$ cat src/rtl/motor_ramp_ctrl.sv
// Duty ramp and direction-reversal sequencer for one motor channel.
// Optional build macro MOTOR_RAMP_BYPASS_EN: apply targets in full on each frame tick.
module motor_ramp_ctrl #(
    parameter logic [9:0] STEP        = 10'd8,
    parameter int         DEAD_FRAMES = 4,
    parameter logic [9:0] MIN_DUTY    = 10'd1
) (
    input  logic       clk,
    input  logic       rst,
    input  logic       cmd_vld,
    input  logic [9:0] cmd_duty,
    input  logic       cmd_dir,
    output logic       cmd_rdy,
    output logic [9:0] duty,
    output logic       fwd,
    output logic       rev,
    output logic       busy
);

    typedef enum logic [1:0] {IDLE, RAMP, DOWN, DEAD} state_t;

    state_t     state_q, state_d;
    logic [9:0] frameCnt_q, frameCnt_d;
    logic [9:0] tgtDuty_q, tgtDuty_d;
    logic       tgtDir_q, tgtDir_d;
    logic       curDir_q, curDir_d;
    logic [9:0] duty_q, duty_d;
    logic [3:0] deadCnt_q, deadCnt_d;
    logic       fwd_q, rev_q, cmdRdy_q, busy_q;

    logic       frameTick;
    logic       accept;
    logic [9:0] cmdClamped;
    logic [9:0] stepToTgt;
    logic [9:0] stepToMin;

`ifdef MOTOR_RAMP_BYPASS_EN
    function automatic logic [9:0] rampStep(input logic [9:0] cur, input logic [9:0] tgt);
        logic [9:0] unusedCur;
        unusedCur = cur;
        rampStep  = tgt;
    endfunction
`else
    // The 11-bit difference keeps the "within one step" test free of wraparound.
    function automatic logic [9:0] rampStep(input logic [9:0] cur, input logic [9:0] tgt);
        logic [10:0] diff;
        if (tgt >= cur) begin
            diff     = {1'b0, tgt} - {1'b0, cur};
            rampStep = (diff <= {1'b0, STEP}) ? tgt : cur + STEP;
        end else begin
            diff     = {1'b0, cur} - {1'b0, tgt};
            rampStep = (diff <= {1'b0, STEP}) ? tgt : cur - STEP;
        end
    endfunction
`endif

    always_comb begin
        frameTick  = &frameCnt_q;
        accept     = cmd_vld & cmdRdy_q;
        cmdClamped = (cmd_duty < MIN_DUTY) ? MIN_DUTY : cmd_duty;
        stepToTgt  = rampStep(duty_q, tgtDuty_q);
        stepToMin  = rampStep(duty_q, MIN_DUTY);

        state_d    = state_q;
        frameCnt_d = frameCnt_q + 10'd1;
        tgtDuty_d  = tgtDuty_q;
        tgtDir_d   = tgtDir_q;
        curDir_d   = curDir_q;
        duty_d     = duty_q;
        deadCnt_d  = deadCnt_q;

        case (state_q)
            IDLE: begin
                if (accept) begin
                    tgtDuty_d = cmdClamped;
                    tgtDir_d  = cmd_dir;
                    if (cmd_dir != curDir_q)
                        state_d = DOWN;
                    else if (cmdClamped != duty_q)
                        state_d = RAMP;
                end
            end
            RAMP: begin
                // A tick in the acceptance cycle still steps toward the old target.
                if (frameTick) begin
                    duty_d = stepToTgt;
                    if (stepToTgt == tgtDuty_q)
                        state_d = IDLE;
                end
                if (accept) begin
                    tgtDuty_d = cmdClamped;
                    tgtDir_d  = cmd_dir;
                    state_d   = (cmd_dir != curDir_q) ? DOWN : RAMP;
                end
            end
            DOWN: begin
                if (frameTick) begin
                    duty_d = stepToMin;
                    if (stepToMin == MIN_DUTY) begin
                        state_d   = DEAD;
                        deadCnt_d = 4'(DEAD_FRAMES);
                    end
                end
            end
            DEAD: begin
                duty_d = MIN_DUTY;
                if (frameTick) begin
                    deadCnt_d = deadCnt_q - 4'd1;
                    if (deadCnt_q == 4'd1) begin
                        curDir_d = tgtDir_q;
                        state_d  = (tgtDuty_q == MIN_DUTY) ? IDLE : RAMP;
                    end
                end
            end
            default: state_d = IDLE;
        endcase
    end

    // Outputs are registered from the next-state values so they move with the state.
    always_ff @(posedge clk) begin
        if (rst) begin
            state_q    <= IDLE;
            frameCnt_q <= '0;
            tgtDuty_q  <= MIN_DUTY;
            tgtDir_q   <= 1'b1;
            curDir_q   <= 1'b1;
            duty_q     <= MIN_DUTY;
            deadCnt_q  <= '0;
            fwd_q      <= 1'b1;
            rev_q      <= 1'b0;
            cmdRdy_q   <= 1'b1;
            busy_q     <= 1'b0;
        end else begin
            state_q    <= state_d;
            frameCnt_q <= frameCnt_d;
            tgtDuty_q  <= tgtDuty_d;
            tgtDir_q   <= tgtDir_d;
            curDir_q   <= curDir_d;
            duty_q     <= duty_d;
            deadCnt_q  <= deadCnt_d;
            fwd_q      <= (state_d != DEAD) &  curDir_d;
            rev_q      <= (state_d != DEAD) & ~curDir_d;
            cmdRdy_q   <= (state_d == IDLE) || (state_d == RAMP);
            busy_q     <= (state_d != IDLE);
        end
    end

    assign duty    = duty_q;
    assign fwd     = fwd_q;
    assign rev     = rev_q;
    assign cmd_rdy = cmdRdy_q;
    assign busy    = busy_q;

endmodule
$ cat config.mk
export PLATFORM = asap7
export DESIGN_NAME = motor_ramp_ctrl
export DESIGN_NICKNAME = d
export VERILOG_FILES = /design/src/rtl/motor_ramp_ctrl.sv
export SDC_FILE = /design/constraint.sdc
export NUM_CORES = 1
export LEC_CHECK = 0
export BUFFER_PORTS_ARGS = -buffer_cell BUFx2_ASAP7_75t_R
export CELL_PAD_IN_SITES_DETAIL_PLACEMENT = 0
export CELL_PAD_IN_SITES_GLOBAL_PLACEMENT = 1
export CORE_MARGIN = 1
export CORE_UTILIZATION = 53
export CORNER = BC
export CTS_CLUSTER_SIZE = 20
export DETAILED_ROUTE_END_ITERATION = 6
export PLACE_DENSITY = 0.95
export SYNTH_ARGS = -nofsm -noshare
export SYNTH_HDL_FRONTEND = slang
export SYNTH_SLANG_ARGS = --single-unit
export TNS_END_PERCENT = 30
$ cat constraint.sdc
# times in ps, capacitances in fF
create_clock -name clk -period 620 [get_ports clk]
set_clock_uncertainty 10 [all_clocks]
set_input_delay 124 -clock clk [delete_from_list [all_inputs] [get_ports clk]]
set_output_delay 124 -clock clk [all_outputs]
set_load 1 [all_outputs]
## Yosys cells after proc, flatten, opt, wreduce, memory -nomap -nowiden

Cells that the tools add are included.

| storage, ports and cells | value |
|---|---|
| register bits | 42 |
| output and inout port bits | 14 |

| cells by class | value |
|---|---|
| $add $sub $neg | 8 |
| magnitude comparators | 7 |
| equal/unequal tests | 15 |
| muxes and demuxes | 30 |
| bitwise gates (word level) | 4 |
| reduce and logical (&&, ||, !) cells | 11 |

Operators by type and width:

| operator | count |
|---|---|
| two-way mux 10 bit | 9 |
| less-or-equal comparator 11 x 4 -> 1 bit (second input constant) | 4 |
| one-hot mux 10 bit (3 select lines) | 1 |
| two-way mux 2 bit | 11 |
| subtractor 10 x 10 -> 11 bit | 2 |
| == test 10 x 1 -> 1 bit (second input constant) | 2 |
| two-way mux 4 bit | 3 |
| subtractor 1 x 10 -> 11 bit (first input constant) | 1 |
| subtractor 10 x 1 -> 11 bit (second input constant) | 1 |
| adder 10 x 1 -> 10 bit (second input constant) | 1 |
| adder 10 x 4 -> 10 bit (second input constant) | 1 |
| == test 10 bit | 1 |
| >= comparator 1 x 10 -> 1 bit (first input constant) | 1 |
| >= comparator 10 bit | 1 |
| < comparator 10 x 1 -> 1 bit (second input constant) | 1 |
| != test 10 bit | 1 |
| != test 2 bit (second input constant) | 5 |
| AND reduction 10 bit | 1 |
| subtractor 10 x 4 -> 10 bit (second input constant) | 1 |
| one-hot mux 2 bit (4 select lines) | 1 |
| one-hot mux 4 bit (2 select lines) | 1 |
| == test 2 x 1 -> 1 bit (second input constant) | 2 |
| == test 2 bit (second input constant) | 2 |
| == test 4 x 1 -> 1 bit (second input constant) | 1 |
| other kinds (13) | 20 |

## Depth between registers and ports, before layout

Gate-level depths: netlist of the first run.

| logic depth | value |
|---|---|
| depth after elaboration | 11 |
| gate-level depth with buffers | 13 |
| depth with buffers taken out | 11 |

## Worst setup path after synthesis of the first run

Ideal clock, no wire load.

| timing path | value |
|---|---|
| path type | reg-to-reg |
| from | register duty_q[3] (netlist: duty[3]) |
| to | register state_q[0] |
| library setup time | 10.1 ps |
| data arrival time | 341.8 ps |
| data required time | 599.9 ps |
| setup slack | 258.1 ps |
| cell stages (with the launch flop) | 14 |
| path buffers | 2 |
| clock period less this slack | 361.9 ps |
| cells stage by stage | DFFHQNx1 > BUFx6f > XNOR2x1 > AND2x2 > AO32x1 > OA21x2 > AOI21x1 > OR4x1 > OR3x1 > BUFx6f > AO32x1 > OR5x1 > OR5x1 > OA211x2 |

| between the ends | value |
|---|---|
| cells in the longest elaborated chain, start to end | 9 |

Ends and longest elaborated chain:

| item | line | text |
|---|---|---|
| start, declared | 27 | `logic [9:0] duty_q, duty_d;` |
| start signal, assigned | 139 | `duty_q <= duty_d;` |
| subtractor 10 x 10 -> 11 bit (on tied branches) | 51, 48 |  |
| less-or-equal comparator 11 x 4 -> 1 bit (on tied branches) | 52, 49 |  |
| two-way mux 10 bit (on tied branches) | 52, 49 |  |
| two-way mux 10 bit | 47 | `if (tgt >= cur) begin` |
| == test 10 bit | 87 | `if (stepToTgt == tgtDuty_q)` |
| two-way mux 2 bit | 87 |  |
| two-way mux 2 bit | 85 | `if (frameTick) begin` |
| two-way mux 2 bit | 90 | `if (accept) begin` |
| one-hot mux 2 bit (4 select lines) (*) | 72 | `case (state_q)` |
| end signal, assigned | 134 | `state_q <= state_d;` |
| end, declared | 22 | `state_t state_q, state_d;` |

Mark *: on every way between the ends. The rest lies on a longest branch, timed or not.
A chain may end at the register's enable or synchronous reset.

## Worst setup path after layout of the first run

Same ends and word-level chain as after synthesis.

==> qor.csv, run 1 <==
metric;value;unit
H-tree levels;2;
Die Ht;12.4;µm
TritonCTS clock tree;done;
share of post-route cells with drive strength above 1;42.3;%
std cell rows;38;
Max Freq;2330;MHz
core box area;106;µm²
Clock Tree Buf Depth;2;
n_diodes;0;
RSZ-0062 raised after global routing;no;
top layer in use;M5;
Worst slew margin;51.3;%
Worst setup EP type;flip-flop;
synthesized area;57.0;µm²
Layout Cell Area excl Fill;59.3;µm²
register area;12.2;µm²
Max-cap violations;0;
top post-synthesis cells by area;DFFHQNx1 21%, XNOR2x2 7.0%, XOR2x2 6.2%;
Detailed Route WL;1210;µm
wire length on M2;458;µm
post-cts gate resize count;0;
largest net degree at the start of global routing;35;
Cells after Synth;466;
leading area contributor after synthesis;DFFHQNx1;
GRT Util Overall;9.85;%
most numerous cell in the Yosys netlist;DFFHQNx1;
port buffer count;27;
CTS Root Cell;BUFx2;
final setup vio count;0;
startpoint types;flip-flop;
min Tclk post-route;429;ps
Starting Density;53.9;%
CP Max Fanout;16;
Least-Margin Pin Slew;156;ps
Critical Path AT;460;ps
Critical Path Start;duty[3]$_SDFFE_PP0P_;
die width;12.4;µm
# hold bufs at CTS;0;
area of the multi-input gates;40.0;µm²
1st-iter DRT viols;124;
share of synthesized flip-flops with an asynchronous set or reset;0;%
syn_area_per_cell;0.122;µm²
detailed placement HPWL;932;µm
fin nets;483;
CTS sink count;42;
power per cell area;5800;nW/µm²
routed wire length per instance;2.22;µm
CTS Buf Count;5;
Main synth FF type;DFFHQNx1;
Vias per Instance;8.09;
worst hold start;frameCnt_q[9]$_SDFF_PP0_;
top cells by count, synth;42 x DFFHQNx1, 39 x NAND2x1, 36 x INVx1;
Filler cells;573;
#FFs+latches synth;42;
sequential-to-total area share from yosys stat;21.5;%
peak supply drop;1.72;mV
status;finished clean;
Post-CTS Repair Setup Buffers;0;
post-synth top area share;21.5;%
crit share post-route;69.2;%
Routed Antenna Nets;0;
Fin. Hold Viols;0;
setup tns final;0;ps
GR Overflow Total;0;
distinct cell type count after synthesis;41;
DR vias;4417;
vias in the first global route;3995;
gpl congestion;0.627;
kind of critical path;reg -> reg;
Reg2Reg Launch Point;duty[3]$_SDFFE_PP0P_;
Placement Cell Area;58.4;µm²
global-route wire length before repair;1960;µm
M4 routed wirelength;113;µm
Clock Latency Late Sink;42;ps
Synth Net Count;480;
Die ar.;153;µm²
area delta synth->final;4.01;%
worst hold path type;reg -> reg;
Final Max Slew Viols;0;
clock slew at reported path FFs;29;ps
router iterations before antenna repair;4;
# DRC;0;
routed length on M3;620;µm
# IOs;28;
synth warn;1;
Worst EP required;651;ps
P_leak;39.7;nW
through the flow:
| step | utilization [%] | hold WS, ps | total power, mW | instances | setup slack (ps) |
|---|---|---|---|---|---|
| 2_1_floorplan | - | 33.9 | 0.265 | 466 | 258 |
| 3_3_place_gp | 55.2 | 34.7 | 0.274 | 538 | 203 |
| 3_5_place_dp | 55.2 | 34.9 | 0.274 | 538 | 194 |
| 4_1_cts | 56.1 | 36.4 | 0.343 | 546 | 198 |
| 5_1_grt | 56.1 | 38.4 | 0.353 | 546 | 181 |
| 6_report | 56.1 | 36.4 | 0.344 | 546 | 191 |
critical path: stages, from the launching register on:
cell and delay, ps:
DFFHQNx1 85, XNOR2x1 37, AND2x2 23, AO32x1 25, OA21x2 23, AOI21x1 19
OR4x1 41, OR3x1 41, OA211x2 40, OR5x1 26, OR5x1 32, OA211x2 22
power breakdown:
group,switching [mW],internal [mW],leakage [nW]
logic,0.0718,0.0817,32.3
registers,0.0118,0.108,6.65
clock network,0.0359,0.0353,0.766
layout by cell type (no fill, tap or decap), drive strengths merged:
| cell | Yosys | final |
|---|---|---|
| BUF | 31 | 34 |
| OA31 | 5 | 5 |
| AOI211 | 2 | 2 |
| XOR2 | 22 | 22 |
| OA211 | 25 | 25 |
| XNOR2 | 27 | 27 |
| AOI21 | 5 | 5 |
| MAJ | 4 | 4 |
| AO221 | 12 | 12 |
| OA21 | 22 | 22 |
| NAND2 | 39 | 39 |
| OA221 | 1 | 1 |
| OR3 | 19 | 19 |
| AOI22 | 2 | 2 |
| AND5 | 1 | 1 |
| AO32 | 17 | 17 |
| OR5 | 6 | 6 |
| AND3 | 16 | 16 |
| DFFHQN | 42 | 42 |
| NOR3 | 3 | 3 |
| AND2 | 35 | 35 |
| AO21 | 21 | 21 |
| INV | 42 | 43 |
| AO31 | 1 | 1 |
| OR2 | 11 | 11 |
| OA22 | 3 | 3 |
| AOI221 | 1 | 1 |
| OR4 | 9 | 9 |
| OAI21 | 9 | 9 |
| OAI22 | 2 | 2 |
| NOR2 | 17 | 17 |
| AO211 | 3 | 3 |
| AO22 | 2 | 2 |
| AND4 | 9 | 9 |
registers in the layout (all words and copies together), names as in the netlist, 2 cells and up:
name	flops
frameCnt_q	10
deadCnt_q	4
tgtDuty_q	10
duty	10
state_q	2
kinds of logic (layout without fill, tap and decap cells):
group / count (synthesis) / count (layout) / share of synthesized area (%)
compound gates: 133 / 133 / 28.9
flops: 42 / 42 / 21.5
buf+inv: 73 / 77 / 8.38
xor+xnor: 49 / 49 / 13.8
simple gates: 165 / 165 / 26.5
fa+ha+maj: 4 / 4 / 0.920
layer usage:
metal / track usage (%) / vias up
M2: 23.1 / 2408
M4: 1.87 / 24
M5: 1.63 / 0
M3: 20.9 / 320
M6: 0 / 0
M7: 0 / -
M1: - / 1665
path summary, 6_finish.rpt:
check                                                end  slack (ps)  depth (start not counted)
worst max-delay path               state_q[0]$_SDFF_PP0_         191                         11
worst min-delay path            frameCnt_q[9]$_SDFF_PP0_          36                          2
worst max register to register     state_q[0]$_SDFF_PP0_         191                         11
worst min register to register  frameCnt_q[9]$_SDFF_PP0_          36                          2
area by class of cell:
class                      count  area share [%]
multi-input combinational    351            67.4
clock buffer                   7            1.47
timing repair buffer          27            3.32
tap                           76            3.74
clock inverter                 1           0.123
inverter                      42            3.27
sequential                    42            20.6
No activity file was read; power rests on OpenSTA's default activity.
==> run 2, diff against run 1 <==
- CORE_UTILIZATION: 53 -> 44
- PLACE_DENSITY: 0.95 -> 0.89
- clock period: 620 -> 380 ps (I/O delays scaled with it)
==> run 2 against run 1 <==
Global-route usage fell by 1.2 points. Critical path depth rose by 1. Via count rose by 1.9%. Sequential power rose by 56%. Flip-flop and latch count did not move. Count of clock-buffer cells in the layout did not move. Design area rose by 5.7%. Combinational power rose by 82%. Utilization fell by 6.1 points.
==> qor.csv, run 2 (synthesized netlist as in run 1, its figures left out) <==
metric;value;unit;change
Power, Total;0.567;mW;+65%
CTS Root Cell;BUFx4;;
Starting Density;45.4;%;-8.5 points
RSZ-0062 raised after global routing;no;;
# DRC;0;;unchanged
CP Max Fanout;10;;-6
M4 routed wirelength;132;µm;+17%
status;finished clean;;
Vias per Instance;7.64;;-5.5%
worst r2r dst;busy$_SDFF_PP0_;;
Max-cap violations;0;;unchanged
routed length on M3;640;µm;+3.2%
wire length on M2;481;µm;+5.0%
1st-iter DRT viols;117;;-5.6%
crit share post-route;98.3;%;+29 points
router iterations before antenna repair;4;;unchanged
GR Overflow Total;0;;unchanged
CP peak stage delay;56;ps;-29 ps
Worst EP required;412;ps;-239 ps
Cell Chain, Critical Path;XNOR2x2 > AND4x1 > OA21x2 > OAI21x1 > AO221x1 > OR5x1 > OA21x2 > BUFx3 > AND3x1 > OR5x1 > OR4x1 > AO21x2;;
setup tns final;0;ps;unchanged
Reg2Reg Launch Point;tgtDuty_q[7]$_SDFFE_PP0P_;;
Worst setup EP type;flip-flop;;
vias in the first global route;4029;;+0.85%
register area;12.3;µm²;+0.36%
Clock Latency Late Sink;43;ps;about the same
# hold bufs at CTS;0;;unchanged
peak supply drop;2.59;mV;+50%
hold path cells;2;;unchanged
WHS Endpoint;frameCnt_q[9]$_SDFF_PP0_;;
# IOs;28;;unchanged
core box area;126;µm²;+19%
FF-to-FF setup slack;7;ps;-185 ps
CTS Buf Count;5;;unchanged
cell count of the worst reg-to-reg path;12;;+1
final setup vio count;0;;unchanged
fin util;50.0;%;-6.1 points
GRT Util Overall;8.61;%;-1.2 points
Filler cells;619;;+8.0%
H-tree levels;2;;unchanged
area delta synth->final;9.97;%;
Critical Path AT;405;ps;-54 ps
std cell rows;41;;+7.9%
area of the multi-input gates;40.1;µm²;+0.15%
DR vias;4502;;+1.9%
P_leak;44.0;nW;+11%
Routed Antenna Nets;0;;unchanged
die width;13.4;µm;+8.2%
worst hold path type;reg -> reg;;
kind of critical path;reg -> reg;;
largest net degree at the start of global routing;35;;unchanged
Worst slew margin;49.5;%;-1.8 points
Die Ht;13.4;µm;+8.2%
Placement Setup Slack;1.75;ps;-193 ps
global-route wire length before repair;1990;µm;+1.8%
routed wire length per instance;2.16;µm;-2.3%
critical path's slowest cell;DFFHQNx1;;
worst hold start;frameCnt_q[9]$_SDFF_PP0_;;
Max Freq;2680;MHz;+15%
TritonCTS clock tree;done;;
gpl congestion;0.652;;+3.9%
Die ar.;179;µm²;+17%
clock slew at reported path FFs;19;ps;-10 ps
power per cell area;9040;nW/µm²;+56%
min Tclk post-route;373;ps;-55.3 ps
port buffer count;27;;unchanged
n_diodes;0;;unchanged
CTS sink count;42;;unchanged
startpoint types;flip-flop;;
Least-Margin Pin Slew;162;ps;+5.73 ps
share of post-route cells with drive strength above 1;47.5;%;+5.2 points
fin nets;520;;+7.7%
detailed placement HPWL;1010;µm;+8.5%
fin worst setup slack;6.52;ps;-185 ps
commonest cells after routing, fill and taps aside;39 x NAND2x1, 39 x DFFHQNx1, 37 x BUFx3, 35 x INVx1, 35 x AND2x2;;
Fin. Hold Viols;0;;unchanged
Detailed Route WL;1280;µm;+5.4%
Final Max Slew Viols;0;;unchanged
Clock Tree Buf Depth;2;;unchanged
[run 2: cell types whose count changed in the layout (fill, tap and decap cells not counted), sizes merged]
| cell | delta |
|---|---|
| BUF | +37 |
[run 2: critical path, delay by kind of cell, from the launching register on]
| family | cells | cell delay, ps |
|---|---|---|
| flip-flops | 1 | 56 |
| AO/OA/AOI/OAI | 5 | 96 |
| XOR/XNOR | 1 | 36 |
| AND/OR/NAND/NOR | 5 | 146 |
| buffers and inverters | 1 | 23 |
[run 2: worst max-delay path by stage]
stage	startpoint	to	slack, ps
4_1_cts	duty[3]$_SDFFE_PP0P_	duty[4]$_SDFFE_PP0P_	4
5_1_grt	tgtDuty_q[2]$_SDFFE_PP0P_	state_q[0]$_SDFF_PP0_	0.6
3_3_place_gp	duty[3]$_SDFFE_PP0P_	state_q[0]$_SDFF_PP0_	3
2_1_floorplan	duty[3]$_SDFFE_PP0P_	state_q[0]$_SDFF_PP0_	18
6_report	tgtDuty_q[7]$_SDFFE_PP0P_	busy$_SDFF_PP0_	7
3_5_place_dp	tgtDuty_q[3]$_SDFFE_PP0P_	state_q[0]$_SDFF_PP0_	2
[run 2: power by group]
group	internal [mW]	switching [mW]	total, mW
clock network	0.0439	0.0593	0.103
registers	0.176	0.00996	0.186
logic	0.147	0.132	0.278
total	0.366	0.201	0.567
[run 2: metrics by stage]
step / std cells / cell area [µm²] / hold WS [ps]
global route: 589 / 62.7 / 36.4
floorplan: 466 / 57.0 / 33.9
detailed placement: 580 / 61.7 / 35.1
finish: 589 / 62.7 / 35.6
global placement: 580 / 61.7 / 34.8
CTS: 588 / 62.5 / 35.7
[run 2: area by class of cell]
| type | count | share of cell area (%) |
|---|---|---|
| multi-input cells | 351 | 63.9 |
| flip-flops and latches | 42 | 19.6 |
| repair buffers | 64 | 8.30 |
| well taps | 82 | 3.81 |
| inverters | 42 | 3.11 |
| clock buffers | 7 | 1.12 |
| clock inverters | 1 | 0.186 |
[run 2: repair_timing]
item / in CTS / in global routing
setup endpoints to repair: 0 / 8
resized for setup: 0 / 5
setup buffers: 0 / 1
[run 2: metal layers]
metal,up-vias,GRT usage (%),part of all wire [%]
M3,303,18.1,50
M4,30,1.74,10
M6,0,0,0
M1,1741,-,-
M7,-,0,0
M2,2428,20.3,38
M5,0,1.47,1.6
==> run 3, diff against run 2 <==
- SETUP_SLACK_MARGIN: unset -> 20.0
==> run 3 against run 2 <==
Count of clock-buffer cells in the layout unchanged. Combinational power increased by 7%. Sequential power about the same. Critical endpoint is now state_q[0]$_SDFF_PP0_. Non-clock buffer count increased by 14. Sequential share of layout area decreased by 0.52 points. Largest cell class unchanged. Hold slack got worse by 0.57 ps. Maximum frequency increased by 2.2%. Register-to-register slack improved by 8 ps. Cell count increased by 2.5%.
==> qor.csv, run 3 (synthesized netlist as in run 1, its figures left out) <==
metric;value;unit;change
status;finished clean;;
crit share post-route;96.1;%;-2.2 points
Die Ht;13.4;µm;unchanged
Critical Path AT;397;ps;-9 ps
Cell Chain, Critical Path;XNOR2x2 > AND2x2 > AO32x2 > AO221x1 > XOR2x2 > OR5x1 > OA221x2 > AO221x1 > OR5x1 > OR5x1 > OA211x2;;
Clock Tree Buf Depth;2;;unchanged
peak supply drop;2.71;mV;+4.9%
worst r2r dst;state_q[0]$_SDFF_PP0_;;
power per cell area;9450;nW/µm²;+4.5%
clock slew at reported path FFs;19;ps;about the same
cell count of the worst reg-to-reg path;11;;-1
commonest cells after routing, fill and taps aside;45 x BUFx3, 39 x NAND2x1, 35 x INVx1, 35 x AND2x2, 35 x DFFHQNx1;;
std cell rows;41;;unchanged
RSZ-0062 raised after global routing;yes;;
top layer in use;M5;;
FF-to-FF setup slack;15;ps;+8 ps
routed wire length per instance;2.18;µm;+0.81%
Power, Total;0.612;mW;+7.9%
setup tns final;0;ps;unchanged
Final Max Slew Viols;0;;unchanged
n_diodes;0;;unchanged
Worst EP required;412;ps;about the same
cell count along the critical path;11;;-1
M4 routed wirelength;152;µm;+15%
TritonCTS clock tree;done;;
CP Max Fanout;5;;-5
wire length on M2;492;µm;+2.3%
area delta synth->final;13.5;%;
DR vias;4580;;+1.7%
CP most frequent cell;OR5x1;;
GR Overflow Total;0;;unchanged
Starting Density;45.4;%;unchanged
core box area;126;µm²;unchanged
router iterations before antenna repair;4;;unchanged
1st-iter DRT viols;155;;+32%
GRT Util Overall;8.89;%;+0.29 points
Clock Latency Late Sink;43;ps;about the same
Vias per Instance;7.58;;-0.79%
Worst setup EP type;flip-flop;;
port buffer count;27;;unchanged
die width;13.4;µm;unchanged
Max-cap violations;0;;unchanged
global-route wire length before repair;2040;µm;+2.6%
CTS Root Cell;BUFx4;;
worst hold path type;reg -> reg;;
CP peak stage delay;49;ps;-7 ps
Detailed Route WL;1320;µm;+3.4%
Filler cells;648;;+4.7%
share of post-route cells with drive strength above 1;50.0;%;+2.5 points
vias in the first global route;4087;;+1.4%
critical path's slowest cell;DFFHQNx1;;
Fin. Hold Viols;0;;unchanged
startpoint types;flip-flop;;
Reg2Reg Launch Point;tgtDuty_q[2]$_SDFFE_PP0P_;;
critical path endpoint;state_q[0]$_SDFF_PP0_;;
Least-Margin Pin Slew;160;ps;-1.32 ps
Critical Path Start;tgtDuty_q[2]$_SDFFE_PP0P_;;
min Tclk post-route;365;ps;-8.19 ps
detailed placement HPWL;1040;µm;+2.8%
largest net degree at the start of global routing;35;;unchanged
Crit path max-delay family;compound AO/OA/AOI/OAI gates;;
commonest non-fill, non-tap cell in the layout;BUFx3;;
kind of critical path;reg -> reg;;
Max Freq;2740;MHz;+2.2%
Die ar.;179;µm²;unchanged
gpl congestion;0.658;;+0.92%
Routed Antenna Nets;0;;unchanged
routed length on M3;647;µm;+1.1%
CTS sink count;42;;unchanged
P_leak;47.0;nW;+6.8%
CP Buf/Inv Count;0;;-1
Worst slew margin;49.9;%;+0.41 points
fin nets;535;;+2.9%
# IOs;28;;unchanged
CTS Buf Count;5;;unchanged
final setup vio count;0;;unchanged
# DRC;0;;unchanged
H-tree levels;2;;unchanged
==> run 3: per-stage QoR <==
stage / util [%] / setup slack, ps / cell area, µm² / cells / hold slack, ps
global route: 51.6 / 10.8 / 64.7 / 604 / 36.5
detailed placement: 49.2 / 5.20 / 61.7 / 578 / 35.2
CTS: 50.8 / 14.0 / 63.8 / 595 / 35.4
global placement: 49.2 / 6.35 / 61.7 / 578 / 34.8
floorplan: - / 19.4 / 57.0 / 466 / 33.9
finish: 51.6 / 14.7 / 64.7 / 604 / 35.1
==> run 3: routing by layer <==
metal | vias up | global-route usage (%)
M7 | - | 0
M6 | 0 | 0
M5 | 0 | 1.86
M4 | 33 | 2.23
M3 | 326 | 18.1
M2 | 2450 | 20.8
M1 | 1771 | -
==> run 3: worst register-to-register path, stage by stage, from the launching register on <==
cell,delay [ps]
DFFHQNx1,49
XNOR2x2,29
AND2x2,15
AO32x2,31
AO221x1,25
XOR2x2,19
OR5x1,43
OA221x2,31
AO221x1,23
OR5x1,33
OR5x1,32
OA211x2,22
==> run 3: final cells by class <==
| type | count | area, µm² | area share (%) |
|---|---|---|---|
| multi-input combinational | 352 | 40.2 | 62.1 |
| sequential | 42 | 12.3 | 19.1 |
| timing repair buffer | 78 | 6.78 | 10.5 |
| tap | 82 | 2.39 | 3.69 |
| inverter | 42 | 1.95 | 3.02 |
| clock buffer | 7 | 1.02 | 1.58 |
| clock inverter | 1 | 0.0729 | 0.113 |
==> run 3: where the power goes <==
group,leakage [nW],total (mW),switching [mW],internal (mW)
sequential,6.93,0.186,0.00968,0.176
clock,0.930,0.130,0.0583,0.0713
combinational,39.1,0.297,0.137,0.160
==> run 3: repair_timing <==
item,4_1_cts,5_1_grt
endpoints found under the setup margin,9,9
cloned,1,0
hold buffers,0,0
pin swaps,8,13
gates resized for setup,9,3
setup buffers,8,9
==> run 3: worst min path at each step <==
stage	start	to	slack [ps]	cells after the start
after floorplan	frameCnt_q[9]$_SDFF_PP0_	frameCnt_q[9]$_SDFF_PP0_	34	2
after global placement	frameCnt_q[9]$_SDFF_PP0_	frameCnt_q[9]$_SDFF_PP0_	35	2
final	frameCnt_q[6]$_SDFF_PP0_	frameCnt_q[6]$_SDFF_PP0_	35	2
after global routing	rst	deadCnt_q[2]$_SDFFE_PP0P_	36	2
after detailed placement	frameCnt_q[6]$_SDFF_PP0_	frameCnt_q[6]$_SDFF_PP0_	35	2
after CTS	frameCnt_q[6]$_SDFF_PP0_	frameCnt_q[6]$_SDFF_PP0_	35	2
